File: src/rtl/dataflow_distribute.sv
// Packet router with a two-entry skid buffer.
// Beats arrive on a single upstream valid/ready port and are steered to one of
// two destinations. The destination is chosen by `select` on a packet's first
// beat and then held for the rest of that packet. Downstream data and last are
// shared; only the per-destination valid bit differs. i_ready comes straight
// from a flop, so upstream sees no combinational path from downstream.
//
// state   | meaning
// --------+---------------------------------------------------------------
// S_IDLE  | between packets; the next accepted beat is routed by select
// S_LOCKED| inside a packet; beats follow lock_dest_q until i_last is seen

module dataflow_distribute #(
   parameter int width = 8
) (
   input  logic             clk,
   input  logic             reset_n,
   input  logic             i_valid,
   output logic             i_ready,
   input  logic [width-1:0] i_data,
   input  logic             i_last,
   input  logic             select,
   output logic [1:0]       o_valid,
   input  logic [1:0]       o_ready,
   output logic [width-1:0] o_data,
   output logic             o_last
);

   typedef enum logic [0:0] {
      S_IDLE   = 1'b0,
      S_LOCKED = 1'b1
   } state_t;

   state_t           state_q, state_d;
   logic             lock_dest_q, lock_dest_d;

   logic             main_valid_q, main_valid_d;
   logic [width-1:0] main_data_q, main_data_d;
   logic             main_last_q, main_last_d;
   logic             main_dest_q, main_dest_d;

   logic             skid_valid_q, skid_valid_d;
   logic [width-1:0] skid_data_q, skid_data_d;
   logic             skid_last_q, skid_last_d;
   logic             skid_dest_q, skid_dest_d;

   logic             i_ready_q, i_ready_d;

   logic             accept;
   logic             consume;
   logic             beat_dest;

   assign accept    = i_valid & i_ready_q;
   assign consume   = main_valid_q & o_ready[main_dest_q];
   // Inside a packet, select is ignored in favour of the captured lock.
   assign beat_dest = (state_q == S_LOCKED) ? lock_dest_q : select;

   assign i_ready = i_ready_q;
   assign o_valid = {main_valid_q & main_dest_q, main_valid_q & ~main_dest_q};
   assign o_data  = main_data_q;
   assign o_last  = main_last_q;

   // Routing FSM: capture the destination on a packet's first beat.
   always_comb begin
      state_d     = state_q;
      lock_dest_d = lock_dest_q;
      if (accept) begin
         case (state_q)
            S_IDLE: begin
               if (!i_last) begin
                  state_d     = S_LOCKED;
                  lock_dest_d = select;
               end
            end
            S_LOCKED: begin
               if (i_last) begin
                  state_d = S_IDLE;
               end
            end
            default: state_d = S_IDLE;
         endcase
      end
   end

   // Buffer update: main drains to the output, skid catches one beat of stall.
   // An accepted beat implies the skid is empty, since i_ready mirrors it.
   always_comb begin
      main_valid_d = main_valid_q;
      main_data_d  = main_data_q;
      main_last_d  = main_last_q;
      main_dest_d  = main_dest_q;
      skid_valid_d = skid_valid_q;
      skid_data_d  = skid_data_q;
      skid_last_d  = skid_last_q;
      skid_dest_d  = skid_dest_q;

      if (consume) begin
         if (skid_valid_q) begin
            main_valid_d = 1'b1;
            main_data_d  = skid_data_q;
            main_last_d  = skid_last_q;
            main_dest_d  = skid_dest_q;
            skid_valid_d = 1'b0;
         end else begin
            main_valid_d = 1'b0;
         end
      end

      if (accept) begin
         if (!main_valid_q || consume) begin
            main_valid_d = 1'b1;
            main_data_d  = i_data;
            main_last_d  = i_last;
            main_dest_d  = beat_dest;
         end else begin
            skid_valid_d = 1'b1;
            skid_data_d  = i_data;
            skid_last_d  = i_last;
            skid_dest_d  = beat_dest;
         end
      end

      i_ready_d = ~skid_valid_d;
   end

   // State registers; reset empties both buffers and drops any lock.
   always_ff @(posedge clk or negedge reset_n) begin
      if (!reset_n) begin
         state_q      <= S_IDLE;
         lock_dest_q  <= 1'b0;
         main_valid_q <= 1'b0;
         main_data_q  <= '0;
         main_last_q  <= 1'b0;
         main_dest_q  <= 1'b0;
         skid_valid_q <= 1'b0;
         skid_data_q  <= '0;
         skid_last_q  <= 1'b0;
         skid_dest_q  <= 1'b0;
         i_ready_q    <= 1'b0;
      end else begin
         state_q      <= state_d;
         lock_dest_q  <= lock_dest_d;
         main_valid_q <= main_valid_d;
         main_data_q  <= main_data_d;
         main_last_q  <= main_last_d;
         main_dest_q  <= main_dest_d;
         skid_valid_q <= skid_valid_d;
         skid_data_q  <= skid_data_d;
         skid_last_q  <= skid_last_d;
         skid_dest_q  <= skid_dest_d;
         i_ready_q    <= i_ready_d;
      end
   end

endmodule

File: config.mk
export PLATFORM = asap7
export DESIGN_NAME = dataflow_distribute
export DESIGN_NICKNAME = d
export VERILOG_FILES = /design/src/rtl/dataflow_distribute.sv
export SDC_FILE = /design/constraint.sdc
export NUM_CORES = 1
export LEC_CHECK = 0
export BUFFER_PORTS_ARGS = -buffer_cell BUFx2_ASAP7_75t_R
export CAP_MARGIN = 20
export CORE_ASPECT_RATIO = 1.1
export CORE_MARGIN = 1
export CORE_UTILIZATION = 50
export CORNER = WC
export DETAILED_ROUTE_END_ITERATION = 8
export GPL_ROUTABILITY_DRIVEN = 0
export HOLD_SLACK_MARGIN = 15.0
export PLACE_DENSITY = 0.74
export RECOVER_POWER = 25
export SLEW_MARGIN = 15
export SYNTH_ARGS = -nofsm -noshare
export SYNTH_HDL_FRONTEND = slang
export SYNTH_SLANG_ARGS = --single-unit
File: constraint.sdc
# times in ps, capacitances in fF
create_clock -name clk -period 380 [get_ports clk]
set_input_delay 19 -clock clk [delete_from_list [all_inputs] [get_ports clk]]
set_output_delay 19 -clock clk [all_outputs]
set_load 1 [all_outputs]
After elaboration in Yosys (flattened, before gate mapping):

Index checks and enable logic that the tools add are counted.

* magnitude comparators: 1
* muxes and demuxes: 23
* bitwise operators: 9
* reductions and logical operators: 4

Operators by type and width (number)
* two-way mux 8 bit: 4
* two-way mux 1 bit: 19
* inverter 1 bit: 5
* AND 1 bit: 4
* AND reduction 3 bit: 1
* less-than comparator 1 x 2 -> 1 bit, second input constant: 1
* AND reduction 2 bit: 1
* zero test 1 bit: 1
* logical OR 1 bit: 1

* register bits after elaboration: 25
* input bits: 15
* output and inout bits: 12
* word-level logic and storage cells: 48

Depth between registers and ports, before layout:

Gate-level depths: netlist (run 1).

* word-level depth: 7
* mapped depth: 7
* mapped depth without buffers: 4

Worst setup path before layout (run 1):

Ideal clock, no wire load.

* kind: flip-flop to flip-flop
* start point: register main_valid_q
* end point: register i_ready_q (netlist: i_ready)
* setup time: 34.3 ps
* arrival: 315.5 ps
* data required time: 345.7 ps
* slack: 30.2 ps
* cell stages (with the launch flop): 7
* path buffers: 2
* clock period less this slack: 349.8 ps
* path through: DFFASRHQNx1 > INVx1 > OA211x2 > BUFx6f > NAND2x1 > BUFx3 > OA21x2

* word-level cells in the longest chain between the ends: 5
* elaborated cells on any way between the ends: 7
* those cells by class: 3 x mux; 2 x bitwise; 2 x reduce/logical

RTL lines
* from (decl): line 37 `logic main_valid_q, main_valid_d;`
* from (signal assigned): line 143 `main_valid_q <= main_valid_d;`
* AND 1 bit or zero test 1 bit (tied branches): line 54, 110
* two-way mux 1 bit or logical OR 1 bit (tied branches): line 97, 110
* two-way mux 1 bit: line 110 `if (!main_valid_q || consume) begin`
* two-way mux 1 bit (*): line 109 `if (accept) begin`
* inverter 1 bit (*): line 123 `i_ready_d = ~skid_valid_d;`
* named net i_ready_d: line 47 `logic i_ready_q, i_ready_d;`
* to (signal assigned): line 151 `i_ready_q <= i_ready_d;`
* to (decl): line 47

Mark *: on every way through the listed nets, which the timed path passes. The rest lies on a longest branch.
A chain may end at the register's enable or synchronous reset.

Worst setup path in the final report (run 1):

* start point: register main_dest_q
* end point: register skid_data_q[1]

* word-level cells in the longest chain between the ends: 6

RTL lines
* from (decl): line 40 `logic main_dest_q, main_dest_d;`
* from (signal assigned): line 146 `main_dest_q <= main_dest_d;`
* two-way mux 1 bit (not written as such) (2 in a row): line 54 `assign consume = main_valid_q & o_ready[main_dest_q];`
* AND 1 bit: line 54
* logical OR 1 bit: line 110
* inverter 1 bit (no source line)
* AND reduction 2 bit (no source line)
* to (signal assigned): line 148 `skid_data_q <= skid_data_d;`
* to (decl): line 43 `logic [width-1:0] skid_data_q, skid_data_d;`

No other way between the ends. The select of a mux whose other input is x is not followed.

==> summary.md, run 1 <==
| Metric | Value |
|---|---|
| Status | finished, final reports clean |
| Worst reg2reg path depth | 5 |
| Synth area leader | DFFASRHQNx1 |
| Fin crit period | 363 ps |
| R2R Setup Slk | 17 ps |
| FMAX | 2750 MHz |
| Count of state elements after synthesis | 25 |
| Clock Pin Slew Worst Setup and Hold Paths | 71 ps |
| Req. time, crit path | 433 ps |
| Yosys warning count | 1 |
| Placed Cells | 210 |
| Pre-antenna DRT Iters | 4 |
| Global-route wire length before repair | 555 microns |
| Largest net degree at the start of global routing | 26 |
| Final std cells w/o fill | 242 |
| Stages on the worst setup path | 5 |
| CP max-delay cell | DFFASRHQNx1 |
| Setup violations, final | 0 |
| Vias | 1,387 |
| Number of fill cells | 182 |
| Die height | 8.24 microns |
| RSZ-0062 raised after global routing | no |
| Final worst-path cycle share | 0.956 |
| Worst-path cell chain | NAND2x2, OA211x2, BUFx2, AND3x1, AO21x1 |
| Drt via density | 5.73 |
| Port Buf Inserts | 26 |
| Syn Std Cell Area | 17.7 sq um |
| # rows | 22 |
| Max FO, Critical Path | 10 |
| Share of layout cells above drive strength 1 | 0.455 |
| Diode count | 0 |
| CP Class | flip-flop to flip-flop |
| Total chip power | 0.0760 mW |
| Worst rel slew slack | 0.504 |
| FF/Latch Area | 9.48 sq um |
| Min-Delay Path Depth | 5 |
| Worst Setup SP | main_dest_q |
| Vias in the first global route | 1,280 |
| Post-synth top area share | 0.535 |
| Setup TNS | 0 ps |
| Worst slew pin tran | 159 ps |
| Total Die Area | 63.2 sq um |
| Worst VDD drop | 0.00284 V |
| CTS tree | built |
| Seq/Total Area, Yosys | 0.535 |
| DR DRC count | 0 |
| Synth cell types | 26 |
| Post-Route Skew | 9.31 ps |
| Slew Limit Fails | 0 |
| Num CTS Buffers | 3 |
| Arrival @ worst endpoint | 416 ps |
| Layout area overhead | 36.4% |
| Power Density | 3150 nW/um^2 |
| Leakage Power | 254 nW |
| PnR worst setup slack | 16.9 ps |
| # IOs | 27 |
| Iter 0 DRT Violations | 27 |
| Clk root buf | BUFx2 |
| DP HPWL | 245 microns |
| Pre-CTS WS | 15.1 ps |
| WL per Instance | 1.36 microns |
| Setup crit end kind | flip-flop |
| CP max stage delay | 124 ps |
| GR Overflow Total | 0 |
| Max-cap violations | 0 |
| H-Tree Depth | 1 |
| Cell family contributing the most delay on the critical path | flip-flops |
| Gr usage total | 0.0671 |
| Worst Min Path Start | o_ready[1] |
| WP buf/inv | 1 |
| Clk sinks | 25 |
| DIE WIDTH | 7.67 microns |
| HP Class | input port to flip-flop |
| Post-Syn Instances | 116 |
| Final WL | 330 microns |
| Worst skew pair latency | 76 ps |
| Area of the multi-input gates | 6.55 sq um |
| Syn_area_per_cell | 0.153 sq um |
| CTS max path bufs | 2 |
| Final nets | 214 |
| Core area | 33.4 sq um |
| R2R Path Start | main_dest_q |
| Final count of hold timing violations | 0 |
| Antenna-violating nets left | 0 |
| Startpoint types | flip-flop |
| Starting density of the core | 0.531 |
| Top post-synthesis cells by area | DFFASRHQNx1 (54%), INVx1 (6.4%), AO21x1 (4.9%) |
[tightest hold or removal path, delay by kind of cell]
family,cells,cell delay [ps]
compound gates,2,43
buf+inv,2,35
simple gates,1,35
[state kept, by name, indices dropped and copies added, names as in the netlist]
signal        count
lock_dest_q       1
o_data            8
skid_dest_q       1
skid_valid_q      1
main_dest_q       1
i_ready           1
skid_last_q       1
main_valid_q      1
o_last            1
skid_data_q       8
state_q           1
[synth_stat cells]
| cell | instances |
|---|---|
| OR4x1 | 2 |
| AO222x2 | 5 |
| AND3x1 | 9 |
| OA211x2 | 2 |
| NAND2x2 | 1 |
| BUFx2 | 1 |
| TIEHIx1 | 1 |
| AO21x2 | 1 |
| AO221x2 | 1 |
| AND2x2 | 4 |
| AOI21x1 | 1 |
| BUFx3 | 1 |
| AO21x1 | 10 |
| OR3x1 | 1 |
| OR2x4 | 2 |
| NOR2x1 | 3 |
| OA222x2 | 4 |
| OA21x2 | 5 |
| DFFASRHQNx1 | 25 |
| AND4x1 | 1 |
| AO221x1 | 1 |
| OAI21x1 | 2 |
| NAND2x1 | 4 |
| BUFx5 | 1 |
| INVx1 | 26 |
| BUFx6f | 2 |
[what timing repair did]
item	4_1_cts	5_1_grt
setup endpoints to repair	0	11
hold endpoints to repair	46	0
setup buffers	0	1
gates resized for setup	0	2
hold buffers	27	0
[where the power goes]
part	total [mW]	leakage (nW)	switching, mW	internal, mW
combinational	0.0118	200	0.00571	0.00589
sequential	0.0375	50.0	0.000344	0.0371
clock	0.0268	4.24	0.0192	0.00759
total	0.0760	254	0.0252	0.0505
[through the flow]
stage / hold WS [ps] / util / instance area [sq um]
2_1_floorplan: -9.25 / - / 18.7
3_3_place_gp: 55.1 / 0.651 / 21.7
3_5_place_dp: 55.5 / 0.651 / 21.7
4_1_cts: 17.6 / 0.719 / 24.0
5_1_grt: 21.5 / 0.724 / 24.1
6_report: 19.3 / 0.724 / 24.1
[cell type report]
class	count	area share
Inverter	26	0.0471
Clock inverter	1	0.00362
Tap cell	44	0.0531
Multi-Input combinational cell	59	0.271
Sequential cell	25	0.393
Clock buffer	3	0.00906
Timing Repair Buffer	59	0.178
Tie cell	25	0.0453
[cells by family after synthesis]
group                  Yosys count  synth area share
AOI/OAI and AO/OA               32             0.223
buffers and inverters           31            0.0964
DFF                             25             0.535
other                            1           0.00247
and+or+nand+nor                 27             0.143
[worst paths after layout]
kind	to
setup / recovery	skid_data_q[1]
max in group asynchronous	skid_data_q[3]
hold reg to reg	skid_valid_q
setup reg to reg	skid_data_q[1]
hold / removal	skid_valid_q
min in group asynchronous	o_last
[per-layer routing]
layer | track usage | vias to the layer above | part of all wire | routed length, microns
M1 | - | 535 | - | -
M2 | 0.156 | 749 | 0.35 | 117
M3 | 0.129 | 83 | 0.49 | 163
M4 | 0.0184 | 20 | 0.094 | 31
M5 | 0.0253 | 0 | 0.052 | 17
M6 | 0 | 0 | 0 | 0
M7 | 0 | - | 0 | 0
[placed cells by master (no fill, tap or decap), drive strengths merged]
cell type | Yosys | final
TIEHI | 1 | 25
OA222 | 4 | 4
NAND2 | 5 | 5
AND2 | 4 | 4
AO221 | 2 | 2
AO21 | 11 | 11
NOR2 | 3 | 3
AO222 | 5 | 5
INV | 26 | 27
OA211 | 2 | 2
OA21 | 5 | 5
OAI21 | 2 | 2
AND4 | 1 | 1
BUF | 5 | 62
AND3 | 9 | 9
DFFASRHQN | 25 | 25
OR2 | 2 | 2
OR3 | 1 | 1
OR4 | 2 | 2
AOI21 | 1 | 1
Note: power is estimated with default switching activity, not from simulation.
==> inputs of run 2 (changes only) <==
--- a/config.mk
+++ b/config.mk
@@ -18,2 +18,3 @@
 export RECOVER_POWER = 25
+export SKIP_LAST_GASP = 1
 export SLEW_MARGIN = 15
==> constraint.sdc (replaced) <==
# times in ps, capacitances in fF
create_clock -name clk -period 385 [get_ports clk]
set_input_delay 96.25 -clock clk [delete_from_list [all_inputs] [get_ports clk]]
set_output_delay 96.25 -clock clk [all_outputs]
set_load 1 [all_outputs]
==> run 2 against run 1 <==
The flow now finishes with violations (setup timing). Clock skew shrank 1.4 ps. Non-clock buffer count fell by 24. Routed wire length down 4.2%. First-iteration DRC count down 52%. Sequential share of layout area increased by 2.7 points. Cell count fell by 9.5%. Total power down 5.6%. Combinational power shrank 27%. Clock-buffer cell count unchanged. Hold slack improved by 14 ps. Highest routed layer unchanged.
==> summary.md, run 2 (synthesized netlist as in run 1, its figures left out) <==
| Metric | Value |
|---|---|
| Vias | 1,298 (-6.4%) |
| R2R Path Start | main_dest_q |
| Flop pwr share | 0.515 (+0.022) |
| Fin crit period | 389 ps (+26.0 ps) |
| FMAX | 2570 MHz (-6.7%) |
| Commonest non-fill, non-tap cells in the layout | BUFx2 (33), INVx1 (26), DFFASRHQNx1 (25), TIEHIx1 (25), AO21x1 (10) |
| Area post-placement | 21.7 sq um (-0.34%) |
| Switching Share | 0.334 (+0.00249) |
| Req. time, crit path | 435 ps (+3 ps) |
| H-Tree Depth | 1 (unchanged) |
| Max FO, Critical Path | 8 (-2) |
| Antenna-violating nets left | 0 (unchanged) |
| Comb power frac | 0.120 (-0.035) |
| Core area | 33.4 sq um (unchanged) |
| Most common cell after layout, fill and taps aside | BUFx2 |
| Core Util, Final | 0.678 (-0.0459) |
| Leakage Power | 241 nW (-5.1%) |
| Pre-antenna DRT Iters | 2 (-2) |
| Share of layout cells above drive strength 1 | 0.377 (-0.0774) |
| Worst skew pair latency | 74 ps (-2 ps) |
| Gr usage total | 0.0647 (-0.00240) |
| Layout area overhead | 27.8% |
| Clock power share | 0.365 (+0.013) |
| CTS tree | built |
| Diode count | 0 (unchanged) |
| Post-route cell area | 22.6 sq um (-6.3%) |
| WL per Instance | 1.44 microns (+5.8%) |
| Worst rel slew slack | 0.489 (-0.0150) |
| Vias in the first global route | 1,211 (-5.4%) |
| Violations in the final reports | setup timing |
| Slew Limit Fails | 0 (unchanged) |
| Arrival @ worst endpoint | 439 ps (+24 ps) |
| Cell Int Power | 0.0475 mW (-6.0%) |
| HP Class | input port to asynchronous set/reset pin |
| Total chip power | 0.0718 mW (-5.6%) |
| Die height | 8.24 microns (unchanged) |
| Power Density | 3170 nW/um^2 (+0.79%) |
| Port Buf Inserts | 26 (unchanged) |
| GR Overflow Total | 0 (unchanged) |
| Worst-path cell chain | BUFx3, NAND2x2, OA211x2, BUFx6f, NAND2x1, AO21x1 |
| # rows | 22 (unchanged) |
| Clock Pin Slew Worst Setup and Hold Paths | 68 ps (-3 ps) |
| CP max stage delay | 112 ps (-12 ps) |
| P_sw | 0.0240 mW (-4.9%) |
| DP HPWL | 246 microns (+0.24%) |
| # IOs | 27 (unchanged) |
| Worst Setup SP | main_dest_q |
| Startpoint types | flip-flop |
| Worst reg2reg path depth | 6 (+1) |
| Final WL | 316 microns (-4.2%) |
| DIE WIDTH | 7.67 microns (unchanged) |
| Worst VDD drop | 0.00295 V (+3.9%) |
| CTS max path bufs | 2 (unchanged) |
| Clk root buf | BUFx2 |
| Max-cap violations | 0 (unchanged) |
| Iter 0 DRT Violations | 13 (-52%) |
| PnR worst setup slack | -4.13 ps (-21.0 ps) |
| Final count of hold timing violations | 0 (unchanged) |
| Starting density of the core | 0.531 (unchanged) |
| RSZ-0062 raised after global routing | yes |
| CP max-delay cell | DFFASRHQNx1 |
| Post-Route Skew | 7.90 ps (-1.40 ps) |
| Global-route wire length before repair | 537 microns (-3.2%) |
| Status | finished, violations left |
| Total Die Area | 63.2 sq um (unchanged) |
| Final nets | 191 (-11%) |
| CP Class | flip-flop to flip-flop |
| Drt via density | 5.93 (+3.4%) |
| Setup violations, final | 2 (+2) |
| Final worst-path cycle share | 1.01 (+0.0552) |
| Worst slew pin tran | 164 ps (+4.80 ps) |
| Num CTS Buffers | 3 (unchanged) |
| Setup crit end kind | flip-flop |
| DR DRC count | 0 (unchanged) |
| Clk sinks | 25 (unchanged) |
| Largest net degree at the start of global routing | 26 (unchanged) |
run 2: routing by layer:
| metal | wire, microns | up-vias | GRT usage |
|---|---|---|---|
| M7 | 0 | - | 0 |
| M1 | - | 490 | - |
| M5 | 16 | 0 | 0.0220 |
| M6 | 0 | 0 | 0 |
| M3 | 153 | 103 | 0.125 |
| M4 | 36 | 18 | 0.0197 |
| M2 | 109 | 687 | 0.150 |
run 2: final timing paths:
check,to,slack (ps)
setup / recovery,skid_data_q[1],-4
hold / removal,skid_dest_q,34
setup reg to reg,skid_data_q[1],-4
hold reg to reg,skid_valid_q,94
max in group asynchronous,o_data[7],306
min in group clk,lock_dest_q,45
run 2: final cells by class:
| cell class | instances | area, sq um |
|---|---|---|
| fill | 180 | 10.7 |
| sequential | 25 | 9.48 |
| multi-input combinational | 60 | 6.63 |
| timing repair buffer | 35 | 2.68 |
| tap | 44 | 1.28 |
| inverter | 26 | 1.14 |
| tie | 25 | 1.09 |
| clock buffer | 3 | 0.219 |
| clock inverter | 1 | 0.0875 |
run 2: repair_timing:
item / CTS / global route
pin swaps: 2 / 1
setup endpoints to repair: 9 / 10
setup buffers: 3 / 2
gates cloned: 0 / 1
hold buffers: 0 / 0
gates resized for setup: 4 / 1
run 2: through the flow:
step	instances	setup slack [ps]	setup TNS (ps)	hold slack (ps)
after floorplan	140	35.2	0	68.0
after global placement	209	-0.614	-0.614	95.3
after detailed placement	209	-5.61	-18.6	96.6
after CTS	216	-23.2	-90.9	36.4
after global routing	219	-15.7	-86.9	36.8
final	219	-4.13	-8.21	33.7
run 2: power groups by stage:
stage          Sequential [mW]  Clock (mW)  Combinational (mW)
3_5_place_dp            0.0383           0             0.00813
6_report                0.0369      0.0262             0.00864
2_1_floorplan           0.0381           0             0.00421
3_3_place_gp            0.0383           0             0.00804
5_1_grt                 0.0370      0.0283             0.00925
4_1_cts                 0.0370      0.0263             0.00834
run 2: critical path: cells and delay by family (launching register included):
kind	cells	cell delay, ps
buf+inv	2	80
compound gates	2	118
flops	1	112
simple gates	2	55
